This design was run with modified .lib files in place of the original ASAP7 PDK's. Gate delays, capacitances and power were changed (see the excerpt below), so these are not the results of the original ASAP7. The PDK's .lef, .gds and wire RC files are unchanged.

$ cat src/rtl/alu_pkg.sv
// Shared opcode encodings, flag bit positions and buffer state type for the
// ALU result stage and its flag generator.
package alu_pkg;

  localparam int OP_AND = 0;
  localparam int OP_OR  = 1;
  localparam int OP_ADD = 2;
  localparam int OP_SUB = 3;
  localparam int OP_MOV = 4;
  localparam int OP_NOT = 5;
  localparam int OP_XOR = 6;
  localparam int OP_SLT = 7;

  localparam int FLAG_Z = 3;
  localparam int FLAG_N = 2;
  localparam int FLAG_C = 1;
  localparam int FLAG_V = 0;

  localparam int NUM_FLAGS = 4;
  localparam int DEPTH     = 2;

  // State names mirror the buffer occupancy (0, 1 or 2 entries).
  typedef enum logic [1:0] {
    ST_EMPTY = 2'd0,
    ST_ONE   = 2'd1,
    ST_FULL  = 2'd2
  } buf_state_t;

  // Only the arithmetic ops own the carry and overflow flags.
  function automatic logic op_is_arith(input int unsigned op);
    return (op == OP_ADD) || (op == OP_SUB);
  endfunction

endpackage

$ cat src/rtl/alu_flag_gen.sv
// Combinational Z/N/C/V generator; C and V fall back to the architectural
// flags for logical and move ops.
module alu_flag_gen
  import alu_pkg::*;
#(
  parameter int WIDTH = 8,
  parameter int OPW   = 3
) (
  input  logic [WIDTH-1:0] i_result,
  input  logic             i_cout,
  input  logic             i_ovf,
  input  logic [OPW-1:0]   i_op,
  input  logic [3:0]       i_status_flags,
  output logic [3:0]       o_flags
);

  logic w_arith;

  assign w_arith = op_is_arith(int'(unsigned'(i_op)));

  always_comb begin
    o_flags         = i_status_flags;
    o_flags[FLAG_Z] = (i_result == '0);
    o_flags[FLAG_N] = i_result[WIDTH-1];
    if (w_arith) begin
      o_flags[FLAG_C] = i_cout;
      o_flags[FLAG_V] = i_ovf;
    end
  end

endmodule

$ cat src/rtl/alu_result_stage.sv
// Registered ALU output stage: computes flags at push time and presents
// results through a 2-entry valid/ready buffer.
module alu_result_stage
  import alu_pkg::*;
#(
  parameter int WIDTH = 8,
  parameter int OPW   = 3,
  parameter int CNTW  = 16
) (
  input  logic             clk,
  input  logic             rst,
  input  logic             in_valid,
  output logic             in_ready,
  input  logic [WIDTH-1:0] in_result,
  input  logic             in_cout,
  input  logic             in_ovf,
  input  logic [OPW-1:0]   in_op,
  output logic             out_valid,
  input  logic             out_ready,
  output logic [WIDTH-1:0] out_result,
  output logic [3:0]       out_flags,
  output logic [3:0]       status_flags,
  output logic [CNTW-1:0]  retired
);

  buf_state_t       r_state;
  logic             r_in_ready;
  logic             r_out_valid;
  logic             r_wr_ptr;
  logic             r_rd_ptr;
  logic [3:0]       r_status_flags;
  logic [CNTW-1:0]  r_retired;
  logic [WIDTH-1:0] r_mem_result [DEPTH];
  logic [3:0]       r_mem_flags  [DEPTH];

  logic             w_push;
  logic             w_pop;
  logic [3:0]       w_new_flags;

  assign w_push = in_valid & r_in_ready;
  assign w_pop  = r_out_valid & out_ready;

  alu_flag_gen #(
    .WIDTH (WIDTH),
    .OPW   (OPW)
  ) u_flag_gen (
    .i_result       (in_result),
    .i_cout         (in_cout),
    .i_ovf          (in_ovf),
    .i_op           (in_op),
    .i_status_flags (r_status_flags),
    .o_flags        (w_new_flags)
  );

  // Handshake outputs are registered alongside the state, so in_ready
  // never depends combinationally on out_ready.
  always_ff @(posedge clk) begin
    if (rst) begin
      r_state     <= ST_EMPTY;
      r_in_ready  <= 1'b1;
      r_out_valid <= 1'b0;
    end else begin
      case (r_state)
        ST_EMPTY: begin
          if (w_push) begin
            r_state     <= ST_ONE;
            r_out_valid <= 1'b1;
            r_in_ready  <= 1'b1;
          end
        end
        ST_ONE: begin
          if (w_push && !w_pop) begin
            r_state    <= ST_FULL;
            r_in_ready <= 1'b0;
          end else if (w_pop && !w_push) begin
            r_state     <= ST_EMPTY;
            r_out_valid <= 1'b0;
          end
        end
        ST_FULL: begin
          if (w_pop) begin
            r_state    <= ST_ONE;
            r_in_ready <= 1'b1;
          end
        end
        default: begin
          r_state     <= ST_EMPTY;
          r_in_ready  <= 1'b1;
          r_out_valid <= 1'b0;
        end
      endcase
    end
  end

  always_ff @(posedge clk) begin
    if (rst) begin
      r_wr_ptr       <= 1'b0;
      r_rd_ptr       <= 1'b0;
      r_status_flags <= '0;
      r_retired      <= '0;
    end else begin
      if (w_push) begin
        r_wr_ptr       <= ~r_wr_ptr;
        r_status_flags <= w_new_flags;
      end
      if (w_pop) begin
        r_rd_ptr  <= ~r_rd_ptr;
        r_retired <= r_retired + 1'b1;
      end
    end
  end

  // Entries are cleared on reset so the head reads zero afterwards.
  generate
    for (genvar gi = 0; gi < DEPTH; gi++) begin : g_entry
      always_ff @(posedge clk) begin
        if (rst) begin
          r_mem_result[gi] <= '0;
          r_mem_flags[gi]  <= '0;
        end else if (w_push && (r_wr_ptr == gi[0])) begin
          r_mem_result[gi] <= in_result;
          r_mem_flags[gi]  <= w_new_flags;
        end
      end
    end
  endgenerate

  assign in_ready     = r_in_ready;
  assign out_valid    = r_out_valid;
  assign out_result   = r_mem_result[r_rd_ptr];
  assign out_flags    = r_mem_flags[r_rd_ptr];
  assign status_flags = r_status_flags;
  assign retired      = r_retired;

endmodule

$ cat config.mk
export PLATFORM = asap7
export DESIGN_NAME = alu_result_stage
export DESIGN_NICKNAME = d
export VERILOG_FILES = /design/src/rtl/alu_pkg.sv /design/src/rtl/alu_flag_gen.sv /design/src/rtl/alu_result_stage.sv
export SDC_FILE = /design/constraint.sdc
export NUM_CORES = 1
export LEC_CHECK = 0
export ABC_AREA = 1
export BC_NLDM_LIB_FILES = /design/modified/asap7sc7p5t_AO_RVT_FF_nldm_211120.lib /design/modified/asap7sc7p5t_INVBUF_RVT_FF_nldm_220122.lib /design/modified/asap7sc7p5t_OA_RVT_FF_nldm_211120.lib /design/modified/asap7sc7p5t_SIMPLE_RVT_FF_nldm_211120.lib /design/modified/asap7sc7p5t_SEQ_RVT_FF_nldm_220123.lib
export BUFFER_PORTS_ARGS = -buffer_cell BUFx2_ASAP7_75t_R
export CELL_PAD_IN_SITES_DETAIL_PLACEMENT = 1
export CELL_PAD_IN_SITES_GLOBAL_PLACEMENT = 2
export CORE_MARGIN = 1
export CORE_UTILIZATION = 25
export CORNER = BC
export CTS_CLUSTER_SIZE = 28
export DETAILED_ROUTE_END_ITERATION = 10
export PLACE_DENSITY_LB_ADDON = 0.25
export SYNTH_ARGS = -nofsm -noshare
export SYNTH_HDL_FRONTEND = slang
export SYNTH_HIERARCHICAL = 1
export SYNTH_MINIMUM_KEEP_SIZE = 0
export SYNTH_SLANG_ARGS = --single-unit
$ cat constraint.sdc
# times in ps, capacitances in fF
create_clock -name clk -period 435 [get_ports clk]
set_input_delay 0 -clock clk [delete_from_list [all_inputs] [get_ports clk]]
set_output_delay 0 -clock clk [all_outputs]
set_load 2 [all_outputs]
$ cat asap7_excerpts/config.mk
# Excerpt of asap7/config.mk
# A value set with ?= is a default, which the design's own settings replace.
export DONT_USE_CELLS          = *x1p*_ASAP7* *xp*_ASAP7*
export DONT_USE_CELLS          += SDF* ICG*
export PLACE_DENSITY ?= 0.60
export MIN_ROUTING_LAYER       ?= M2
export MIN_CLK_ROUTING_LAYER   ?= M4
export MAX_ROUTING_LAYER       ?= M7
$ cat asap7_excerpts/tech.lef
# Excerpt of asap7/lef/asap7_tech_1x_201209.lef
LAYER M1
  TYPE ROUTING ;
  DIRECTION VERTICAL ;
  PITCH 0.036 ;
  WIDTH 0.018 ;
END M1
LAYER M2
  TYPE ROUTING ;
  DIRECTION HORIZONTAL ;
  WIDTH 0.018 ;
  PITCH 0.045 0.036 ;
END M2
LAYER M3
  TYPE ROUTING ;
  DIRECTION VERTICAL ;
  PITCH 0.036 ;
  WIDTH 0.018 ;
END M3
LAYER M4
  TYPE ROUTING ;
  DIRECTION HORIZONTAL ;
  PITCH 0.048 ;
  WIDTH 0.024 ;
END M4
LAYER M5
  TYPE ROUTING ;
  DIRECTION VERTICAL ;
  PITCH 0.048 ;
  WIDTH 0.024 ;
END M5
LAYER M6
  TYPE ROUTING ;
  DIRECTION HORIZONTAL ;
  PITCH 0.064 ;
  WIDTH 0.032 ;
END M6
LAYER M7
  TYPE ROUTING ;
  DIRECTION VERTICAL ;
  PITCH 0.064 ;
  WIDTH 0.032 ;
  TYPE ROUTING ;
  DIRECTION VERTICAL ;
END M7
# Excerpt of asap7/lef/asap7sc7p5t_28_R_1x_220121a.lef
SITE asap7sc7p5t
  CLASS CORE ;
  SIZE 0.054 BY 0.270 ;
END asap7sc7p5t
$ cat asap7_excerpts/setRC.tcl
# Excerpt of asap7/setRC.tcl
# kohm/um and fF/um, for estimates until the routed wires are extracted.
set_layer_rc -layer M2 -resistance 4.62311E-02 -capacitance 1.84542E-01
set_layer_rc -layer M3 -resistance 3.63251E-02 -capacitance 1.53955E-01
set_layer_rc -layer M4 -resistance 2.03083E-02 -capacitance 1.89434E-01
set_layer_rc -layer M5 -resistance 1.93005E-02 -capacitance 1.71593E-01
set_layer_rc -layer M6 -resistance 1.18619E-02 -capacitance 1.76146E-01
set_layer_rc -layer M7 -resistance 1.25311E-02 -capacitance 1.47030E-01
set_wire_rc -signal -resistance 3.23151E-02 -capacitance 1.73323E-01
set_wire_rc -clock -resistance 5.13971E-02 -capacitance 1.44549E-01
$ cat asap7_excerpts/modified/cells.lib
/* Modified .lib (not the original ASAP7 values) */
/* Excerpt of the modified library that the flow read. It holds, for a selection of cell families,
   the type with the most total area after synthesis of run 1. It also covers part of the worst
   setup path after layout of run 1. Some of that path's arcs have their delay table, with only the
   index points near the path's slews and loads. Of an arc's conditions, only those that set its
   delay on the path are kept. The other tables are samples, cut to their first index points. All
   files have the units and conditions of the first. Everything else is left out. */
/* /design/modified/asap7sc7p5t_AO_RVT_FF_nldm_211120.lib (modified) */
library (asap7sc7p5t_AO_RVT_FF_nldm_211120) {
  delay_model : table_lookup;
  capacitive_load_unit (1,ff);
  leakage_power_unit : "1pW";
  time_unit : "1ps";
  voltage_unit : "1V";
  nom_voltage : 0.77;
  lu_table_template (delay_template_7x7_x1) {
    variable_1 : input_net_transition;
    variable_2 : total_output_net_capacitance;
  }
  power_lut_template (power_template_7x7_x1) {
    variable_1 : input_transition_time;
    variable_2 : total_output_net_capacitance;
  }
  cell (AO21x1_ASAP7_75t_R) {
    area : 0.08748;
    pin (Y) {
      direction : output;
      function : "(A1 * A2) + (B)";
      max_capacitance : 46.08;
      timing () {
        related_pin : "B";
        timing_sense : positive_unate;
        timing_type : combinational;
        when : "(!A1 * A2)";
        cell_fall (delay_template_7x7_x1) {
          index_1 ("10, 20, 40");
          index_2 ("0.72, 1.44, 2.88");
          values ( \
            "14.1686, 16.0912, 19.4186", \
            "16.0066, 17.9482, 21.2957", \
            "18.8448, 20.8606, 24.2769" \
          );
        }
      }
    }
    pin (A1) {
      direction : input;
      capacitance : 0.508407;
    }
    pin (A2) {
      direction : input;
      capacitance : 0.520022;
    }
    pin (B) {
      direction : input;
      capacitance : 0.52026;
    }
  }
  cell (AOI22x1_ASAP7_75t_R) {
    area : 0.1458;
    leakage_power () {
      value : 116.568;
    }
    pin (Y) {
      direction : output;
      function : "(!A1 * !B1) + (!A1 * !B2) + (!A2 * !B1) + (!A2 * !B2)";
      max_capacitance : 46.08;
      internal_power () {
        related_pin : "B2";
        when : "(!A1 * !A2 * B1)";
        rise_power (power_template_7x7_x1) {
          index_1 ("5, 10, 20");
          index_2 ("0.72, 1.44, 2.88");
          values ( \
            "1.01396, 1.02684, 1.03973", \
            "0.993613, 1.00686, 1.02167", \
            "0.980445, 0.987137, 1.00335" \
          );
        }
      }
    }
    pin (A1) {
      direction : input;
      capacitance : 0.983106;
    }
    pin (A2) {
      direction : input;
      capacitance : 1.09467;
    }
    pin (B1) {
      direction : input;
      capacitance : 0.904616;
    }
    pin (B2) {
      direction : input;
      capacitance : 1.02382;
    }
  }
}
/* /design/modified/asap7sc7p5t_INVBUF_RVT_FF_nldm_220122.lib (modified) */
library (asap7sc7p5t_INVBUF_RVT_FF_nldm_211120) {
  lu_table_template (delay_template_7x7_x1) {
    variable_1 : input_net_transition;
    variable_2 : total_output_net_capacitance;
  }
  cell (BUFx2_ASAP7_75t_R) {
    area : 0.0729;
    pin (Y) {
      direction : output;
      function : "A";
      max_capacitance : 92.16;
      timing () {
        related_pin : "A";
        timing_sense : positive_unate;
        timing_type : combinational;
        cell_fall (delay_template_7x7_x1) {
          index_1 ("5, 10, 20");
          index_2 ("1.44, 2.88, 5.76");
          values ( \
            "15.1365, 17.6342, 21.9457", \
            "16.9873, 19.487, 23.7654", \
            "20.5192, 23.0287, 27.3102" \
          );
        }
      }
    }
    pin (A) {
      direction : input;
      capacitance : 0.738614;
    }
  }
  cell (BUFx6f_ASAP7_75t_R) {
    area : 0.1458;
    leakage_power () {
      value : 240.056;
    }
    pin (Y) {
      direction : output;
      function : "A";
      max_capacitance : 184.32;
    }
    pin (A) {
      direction : input;
      capacitance : 1.70644;
    }
  }
  cell (INVx1_ASAP7_75t_R) {
    area : 0.04374;
    leakage_power () {
      value : 26.7453;
    }
    pin (Y) {
      direction : output;
      function : "!A";
      max_capacitance : 46.08;
      timing () {
        related_pin : "A";
        timing_sense : negative_unate;
        timing_type : combinational;
        cell_rise (delay_template_7x7_x1) {
          index_1 ("5, 10");
          index_2 ("0.72, 1.44");
          values ( \
            "4.11845, 5.68443", \
            "5.29046, 7.01793" \
          );
        }
      }
    }
    pin (A) {
      direction : input;
      capacitance : 0.861482;
    }
  }
}
/* /design/modified/asap7sc7p5t_OA_RVT_FF_nldm_211120.lib (modified) */
library (asap7sc7p5t_OA_RVT_FF_nldm_211120) {
  lu_table_template (delay_template_7x7_x1) {
    variable_1 : input_net_transition;
    variable_2 : total_output_net_capacitance;
  }
  cell (OA21x2_ASAP7_75t_R) {
    area : 0.10206;
    leakage_power () {
      value : 155.095;
    }
    pin (Y) {
      direction : output;
      function : "(A1 * B) + (A2 * B)";
      max_capacitance : 92.16;
      timing () {
        related_pin : "A1";
        timing_sense : positive_unate;
        timing_type : combinational;
        cell_rise (delay_template_7x7_x1) {
          index_1 ("5, 10");
          index_2 ("1.44, 2.88, 5.76");
          values ( \
            "19.2517, 22.3666, 27.7022", \
            "21.0506, 24.1662, 29.4976" \
          );
        }
      }
    }
    pin (A1) {
      direction : input;
      capacitance : 0.643091;
    }
    pin (A2) {
      direction : input;
      capacitance : 0.67443;
    }
    pin (B) {
      direction : input;
      capacitance : 0.661774;
    }
  }
}
/* /design/modified/asap7sc7p5t_SIMPLE_RVT_FF_nldm_211120.lib (modified) */
library (asap7sc7p5t_SIMPLE_RVT_FF_nldm_250407) {
  lu_table_template (delay_template_7x7) {
    variable_1 : input_net_transition;
    variable_2 : total_output_net_capacitance;
  }
  power_lut_template (power_template_7x7) {
    variable_1 : input_transition_time;
    variable_2 : total_output_net_capacitance;
  }
  cell (AND3x1_ASAP7_75t_R) {
    area : 0.08748;
    cell_leakage_power : 68.9961;
    leakage_power () {
      value : 68.9961;
    }
    pin (Y) {
      direction : output;
      function : "(A * B * C)";
      max_capacitance : 46.08;
      timing () {
        related_pin : "A";
        timing_sense : positive_unate;
        timing_type : combinational;
        cell_rise (delay_template_7x7) {
          index_1 ("5, 10");
          index_2 ("0.72, 1.44, 2.88");
          values ( \
            "10.743, 12.4891, 15.4705", \
            "11.5995, 13.3358, 16.3126" \
          );
        }
      }
    }
    pin (A) {
      direction : input;
      capacitance : 0.666388;
    }
    pin (B) {
      direction : input;
      capacitance : 0.624696;
    }
    pin (C) {
      direction : input;
      capacitance : 0.658325;
    }
  }
  cell (NAND2x1_ASAP7_75t_R) {
    area : 0.08748;
    cell_leakage_power : 59.1485;
    leakage_power () {
      value : 59.1485;
    }
    pin (Y) {
      direction : output;
      function : "(!A) + (!B)";
      max_capacitance : 46.08;
      timing () {
        related_pin : "A";
        timing_sense : negative_unate;
        timing_type : combinational;
        cell_rise (delay_template_7x7) {
          index_1 ("5, 10");
          index_2 ("0.72, 1.44, 2.88");
          values ( \
            "8.60798, 10.8305, 15.1507", \
            "10.4273, 12.6631, 17.0127" \
          );
        }
      }
    }
    pin (A) {
      direction : input;
      capacitance : 1.08977;
    }
    pin (B) {
      direction : input;
      capacitance : 1.09136;
    }
  }
  cell (NOR2x1_ASAP7_75t_R) {
    area : 0.08748;
    cell_leakage_power : 29.3587;
    leakage_power () {
      value : 29.3587;
    }
    pin (Y) {
      direction : output;
      function : "(!A * !B)";
      max_capacitance : 46.08;
      timing () {
        related_pin : "B";
        timing_sense : negative_unate;
        timing_type : combinational;
        cell_fall (delay_template_7x7) {
          index_1 ("80, 160, 320");
          index_2 ("0.72, 1.44");
          values ( \
            "9.91669, 13.0486", \
            "12.7752, 16.9043", \
            "16.4772, 21.9878" \
          );
        }
      }
      internal_power () {
        related_pin : "B";
        rise_power (power_template_7x7) {
          index_1 ("5, 10, 20");
          index_2 ("0.72, 1.44");
          values ( \
            "0.740127, 0.757231", \
            "0.72111, 0.735294", \
            "0.717749, 0.724946" \
          );
        }
      }
    }
    pin (A) {
      direction : input;
      capacitance : 0.969602;
    }
    pin (B) {
      direction : input;
      capacitance : 0.982729;
    }
  }
}
/* /design/modified/asap7sc7p5t_SEQ_RVT_FF_nldm_220123.lib (modified) */
library (asap7sc7p5t_SEQ_RVT_FF_nldm_220123) {
  lu_table_template (delay_template_7x7) {
    variable_1 : input_net_transition;
    variable_2 : total_output_net_capacitance;
  }
  power_lut_template (passive_power_template_7x1) {
    variable_1 : input_transition_time;
  }
  cell (DFFHQNx1_ASAP7_75t_R) {
    area : 0.2916;
    leakage_power () {
      value : 165.768;
    }
    pin (QN) {
      direction : output;
      function : "IQN";
      max_capacitance : 46.08;
      timing () {
        related_pin : "CLK";
        timing_sense : non_unate;
        timing_type : rising_edge;
        cell_rise (delay_template_7x7) {
          index_1 ("20, 40");
          index_2 ("5.76, 11.52, 23.04, 46.08");
          values ( \
            "66.3887, 85.3775, 121.558, 193.312", \
            "70.8023, 89.7909, 125.977, 197.719" \
          );
        }
      }
    }
    pin (CLK) {
      direction : input;
      capacitance : 0.626412;
      internal_power () {
        when : "(!D * !QN)";
        fall_power (passive_power_template_7x1) {
          index_1 ("5, 10, 20");
          values ( \
            "1.30659, 1.29604, 1.28666" \
          );
        }
      }
    }
    pin (D) {
      direction : input;
      capacitance : 0.74562;
    }
    ff (IQN,IQNN) {
      clocked_on : "CLK";
      next_state : "!D";
    }
  }
}
The following results are with the modified .lib, not the original.
# Use of the excerpt's cells after synthesis of run 1
# synth_cells_by_type
lib_cell,n,total_area_um2
DFFHQNx1,51,14.872
NOR2x1,44,3.849
AOI22x1,24,3.499
INVx1,79,3.455
OA21x2,21,2.143
AND3x1,21,1.837
AO21x1,15,1.312
BUFx6f,3,0.437
BUFx2,5,0.364
NAND2x1,3,0.262
other types (15),54,6.022
total,320,38.054

# Cell delays on the worst setup path of the routed design of run 1
# Extracted parasitics: loads include the wires, and delays are computed at the effective capacitance, not at the whole load.
# layout_launch
path_type,flip-flop to output port
launch_clock_arrival_ps,55.2
# layout_path_arcs
lib_cell,pins,edges,wire_delay_in_ps,in_slew_ps,load_fF,arc_delay_ps
DFFHQNx1,CLK -> QN,rise -> rise,0.0,29.6,21.98,117.7
NOR2x1,B -> Y,rise -> fall,5.6,170.7,0.73,13.1
AO21x1,B -> Y,fall -> fall,0.1,18.6,0.78,15.9
BUFx2,A -> Y,fall -> fall,0.1,9.2,2.15,17.8
# layout_path_end
arrival_ps,225.6
required_ps,435.0
path_slack_ps,209.4

The following results are with the modified .lib, not the original.
==> run metrics, run 1 <==
Initial Utilization approximately a quarter; gr ovfl total 0; 1st-iter DRT viols 51; HPWL Detailed roughly 540 um; hold_ws around 0.9 ps; Pre-antenna DRT Iters 3; Hold Vio Cnt, Final 0; gpl congestion ~0.52; Post-synth ARST share 0%; Die ar. around 210 um^2; fin util roughly a third; synthesized flop and latch total 51; Die X 14.3 um; Die Y-Extent between 10 and 15 um; cts bufs inserted 5; CTS Sinks 51; drt drc 0; Final #Nets between 400 and 500; Crit Path Max Fanout 24; leak pwr about 29 nW; hold crit path type primary input to flip-flop; Final Slew Violations 0; top post-synthesis cells by count 79 x INVx1, 51 x DFFHQNx1, 44 x NOR2x1; Routed wire per std cell roughly 1.6 um; data required time of the critical path 435 ps; largest net degree at the start of global routing 25; Design Area, Final slightly below 50 um^2; RSZ-0062 raised after global routing false; Worst Reg2Reg Path Length in Cells 7; endpoints failing setup 0; vias in the first global route roughly 2.9k; Cell variety after synth 25; CP Launch Type flip-flop; period utilisation layout between 50% and 60%; H-tree depth 2; register area share after synthesis 39.1%; first-pass GRT wire length between 1 and 1.5 mm; M3 wire length about 400 um; Post-Syn Area 38.1 um^2; CTS root buf BUFx4; cell count after synthesis 320; R2R setup slack around 230 ps; critical path class flip-flop to primary output; Routed Antenna Nets 0; actual slew at the worst max-slew pin between 150 and 200 ps; crit path to out_result[4]; most frequent cell after synthesis INVx1; WL M4 around 44 um; reg2reg start in_ready; Vias about 2.8k; Layout Area Growth over Synthesis 29.4%; post-route minimum period ~230 ps; MaxCap Viol Count 0; routed length on M2 348 um; clock skew between 3 and 4 ps; syn avg cell area 0.119 um^2; core area around 150 um^2; Post-DP Area around 43 um^2; post-synth top area share 39.1%; status completed; CP Capture Type primary output; diodes inserted 0; setup_tns 0 ps; fraction of layout cells with a size suffix above 1 slightly above 40%; post-CTS setup buffer count 0; CTS tree built; Ports a little over 50; # port buffers between 40 and 50; Worst EP arrival roughly 230 ps; Power, Total between 600 and 700 uW; prevailing post-synth register cell DFFHQNx1; final WL just over 800 um; Clock Tree Buf Depth 2; YS warnings 33; Clock Latency Late Sink around 56 ps; fmax about 4400 MHz; syn nets roughly 340; Pwr Density between 10,000 and 15,000 mW/mm^2; area leader, netlist DFFHQNx1; row count 45; Max VDD drop about 2600 uV; post-cts sizing count 0; capturing point of the worst reg2reg path r_mem_result[1][1]; Global Route Usage Sum 5.16%; clock slew at reported path FFs between 20 and 30 ps; Via-to-Cell Ratio 5.37; Slew headroom 46.6%; Synth area leaders DFFHQNx1 39%, NOR2x1 10%, AOI22x1 9.2%
==> worst max-delay path, stage by stage, from the launching register on <==
cell and delay (ps):
DFFHQNx1 118, NOR2x1 13, AO21x1 16, BUFx2 18
==> layout make-up <==
type                            count  area (um^2)
Fill cell                         942         99.7
Multi-Input combinational cell    166         17.5
Sequential cell                    51         14.9
Timing Repair Buffer              123         8.97
Inverter                           92         4.27
Tap cell                           90         2.62
Clock buffer                        5        0.510
Clock inverter                      3        0.481
==> where the power goes <==
| part | total, mW | switching, mW | internal (mW) |
|---|---|---|---|
| Sequential | 0.361 | 0.0109 | 0.350 |
| Clock | 0.133 | 0.0791 | 0.0536 |
| Combinational | 0.129 | 0.0574 | 0.0721 |
| Total | 0.623 | 0.147 | 0.476 |
==> per-layer routing <==
metal	vias to the layer above	part of all wire [%]	track usage, %
M1	1231	-	-
M2	1507	42	10.8
M3	75	49	10.5
M4	32	5.3	2.06
M5	0	3.6	1.75
M6	0	0	0
M7	-	0	0
==> cells by family after synthesis <==
| group | count (synthesis) | share of synthesized area (%) |
|---|---|---|
| buffers and inverters | 103 | 14.9 |
| AOI/OAI and AO/OA | 75 | 23.4 |
| and+or+nand+nor | 91 | 22.6 |
| DFF | 51 | 39.1 |
==> how the worst min path moves through the flow <==
| stage | start | to | slack, ps | depth (start not counted) |
|---|---|---|---|---|
| after floorplan | in_result[0] | r_mem_result[1][0] | -2 | 2 |
| final | rst | retired[5] | 0.9 | 4 |
| after detailed placement | in_result[3] | r_mem_result[1][3] | 16 | 3 |
| after global routing | rst | retired[5] | 2 | 4 |
| after global placement | in_result[1] | r_mem_result[1][1] | 16 | 3 |
| after CTS | rst | retired[5] | 0.9 | 4 |
==> stage by stage <==
stage	std cells	setup slack [ps]
final	530	209
after global routing	530	196
after CTS	530	206
after detailed placement	448	252
after global placement	448	253
after floorplan	320	275
==> repair_timing <==
item,4_1_cts,5_1_grt
hold buffers,74,0
hold endpoints to repair,51,0
setup endpoints to repair,0,0
==> cells in the final DEF (no fill, tap or decap), types with 11 or more instances in the layout <==
cell type,n
INVx2,11
AOI22x1,24
BUFx2,123
NOR2x1,44
AND3x1,21
AND2x2,11
DFFHQNx1,51
AO21x1,15
OA21x2,21
INVx1,79
==> registers in the layout (all words and copies together) (netlist names), named ones only <==
name          count
r_mem_flags       8
r_wr_ptr          1
r_state           2
r_mem_result     16
in_ready          1
r_rd_ptr          1
out_valid         1
retired          16
status_flags      4
(Power assumes the default switching activity.)
==> run 2, diff against run 1 <==
- clock period: 435 -> 220 ps (I/O delays scaled with it)
The following results are with the modified .lib, not the original.
==> run 2 against run 1 <==
Sequential power is 96% higher; clock skew is 0.68 ps lower; total power is 100% higher; flip-flop and latch count stayed put; setup slack worse by 190 ps; register-to-register slack worse by 210 ps; core utilization is 0.18 points lower; critical path depth is 4 higher; first-iteration DRC count is 22% higher; via count is 2.2% lower; clock-buffer cell count is 2 higher; sequential share of layout area is 0.16 points higher; largest power group unchanged; highest routed layer unchanged.
==> run metrics, run 2 (same netlist as run 1, synthesis figures left out) <==
worst slack, placed 39.7 ps (-213 ps); MaxCap Viol Count 0 (unchanged); Final WS setup 20.9 ps (-188 ps); clock slew at reported path FFs 26 ps (-3 ps); Die Y-Extent 14.3 um (unchanged); H-tree depth 2 (unchanged); Global Route Usage Sum 5.02% (-0.15 points); final WL 788 um (-4.9%); status completed; Crit Path Max Fanout 13 (-46%); area of the multi-input gates 17.5 um^2 (unchanged); Final Slew Violations 0 (unchanged); critical path class flip-flop to flip-flop; Die X 14.3 um (unchanged); Non-Filler Instances 526 (-0.75%); Ports 51 (unchanged); Final #Nets 452 (-0.88%); Routed Antenna Nets 0 (unchanged); hold crit path type primary input to flip-flop; clock skew 3.32 ps (-0.676 ps); 1st-iter DRT viols 62 (+22%); CP Capture Type flip-flop; most common cell after layout, fill and taps aside BUFx2; Power, Total 1.28 mW (+100%); Vias 2,782 (-2.2%); actual slew at the worst max-slew pin 66.7 ps (-104 ps); gr ovfl total 0 (unchanged); CTS Sinks 51 (unchanged); Initial Utilization 25.6% (unchanged); hold_ws 1.29 ps (+0.380 ps); capturing point of the worst reg2reg path r_mem_result[1][2]; crit path from in_ready; period utilisation layout ~90%; Max VDD drop 4840 uV (+86%); Pwr Density 26,000 mW/mm^2 (+110%); drt drc 0 (unchanged); core area 149 um^2 (unchanged); most frequent cells in the layout 117 x BUFx2, 79 x INVx1, 51 x DFFHQNx1; post-CTS setup buffer count 0 (unchanged); Hold Vio Cnt, Final 0 (unchanged); gpl congestion 0.526 (+0.63%); Via-to-Cell Ratio 5.29 (-1.5%); Clock Tree Buf Depth 2 (unchanged); vias in the first global route 2,916 (-0.44%); # port buffers 49 (unchanged); CTS root buf BUFx4; Layout Area Growth over Synthesis 28.7%; largest net degree at the start of global routing 25 (unchanged); R2R setup slack 21 ps (-212 ps); most used cell, CP BUFx2; crit path to r_mem_result[1][2]; slowest CP cell DFFHQNx1; Die ar. 206 um^2 (unchanged); fraction of layout cells with a size suffix above 1 40.4% (-0.54 points); Placed Cells 450 (+0.45%); Reg area 14.9 um^2 (unchanged); CP cell instances NOR2x2 -> INVx3 -> OA21x2 -> AOI22x1 -> BUFx2 -> INVx1 -> BUFx2; CTS tree built; Worst Reg2Reg Path Length in Cells 7 (unchanged); Pre-antenna DRT Iters 3 (unchanged); fillcell total 942 (unchanged); Clock Latency Late Sink 53 ps (-2 ps); data required time of the critical path 265 ps (-170 ps); post-route minimum period between 150 and 200 ps; row count 45 (unchanged); RSZ-0062 raised after global routing false; HPWL Detailed 549 um (+0.94%); cts bufs inserted 5 (unchanged); endpoints failing setup 0 (unchanged); CP peak stage delay 60 ps (-57 ps); reg2reg start in_ready; leak pwr 29.3 nW (+0.56%); setup_tns 0 ps (unchanged); Worst EP arrival 244 ps (+18 ps); Slew headroom 79.2% (+33 points); CP Launch Type flip-flop; first-pass GRT wire length 1.33 mm (-2.1%); Routed wire per std cell 1.50 um (-4.2%); fmax between 5000 and 6000 MHz; diodes inserted 0 (unchanged)
[run 2: through the flow]
stage / utilization (%) / cell area [um^2]
2_1_floorplan: - / 38.1
4_1_cts: 32.9 / 49.0
5_1_grt: 32.9 / 49.0
3_5_place_dp: 28.9 / 43.0
6_report: 32.9 / 49.0
3_3_place_gp: 28.9 / 43.0
[run 2: worst min path at each step]
stage | startpoint | to | slack, ps | cells after the start
detailed placement | in_result[3] | r_mem_result[1][3] | 16 | 3
global route | in_valid | r_state[1] | 2 | 5
CTS | out_ready | retired[0] | 0.5 | 6
finish | out_ready | retired[0] | 1 | 6
floorplan | in_result[0] | r_mem_result[1][0] | -2 | 2
global placement | in_result[1] | r_mem_result[1][1] | 16 | 3
[run 2: area by class of cell]
cell class              count  share of cell area (%)
clock buffers               7                    1.88
flip-flops and latches     51                    30.4
well taps                  90                    5.36
inverters                  92                    8.72
clock inverters             1                   0.149
multi-input cells         166                    35.8
repair buffers            119                    17.8
[run 2: repair_timing]
item,in CTS,in global routing
hold endpoints to repair,50,0
resized for setup,0,0
hold buffers,68,0
[run 2: where the power goes]
part           total, mW  internal, mW  switching, mW
clock              0.309         0.172          0.137
sequential         0.708         0.692         0.0160
combinational      0.259         0.141          0.118
[run 2: metal layers]
metal	vias up	global-route usage, %	wire (um)
M7	-	0	0
M6	0	0	0
M5	0	1.82	29
M4	33	1.88	44
M3	79	10.2	386
M2	1447	10.5	328
M1	1223	-	-
[run 2: critical path: cells and delay by family (launching register included)]
kind | cells | cell delay, ps
flip-flops | 1 | 60
AO/OA/AOI/OAI | 2 | 57
buffers and inverters | 4 | 50
AND/OR/NAND/NOR | 1 | 19
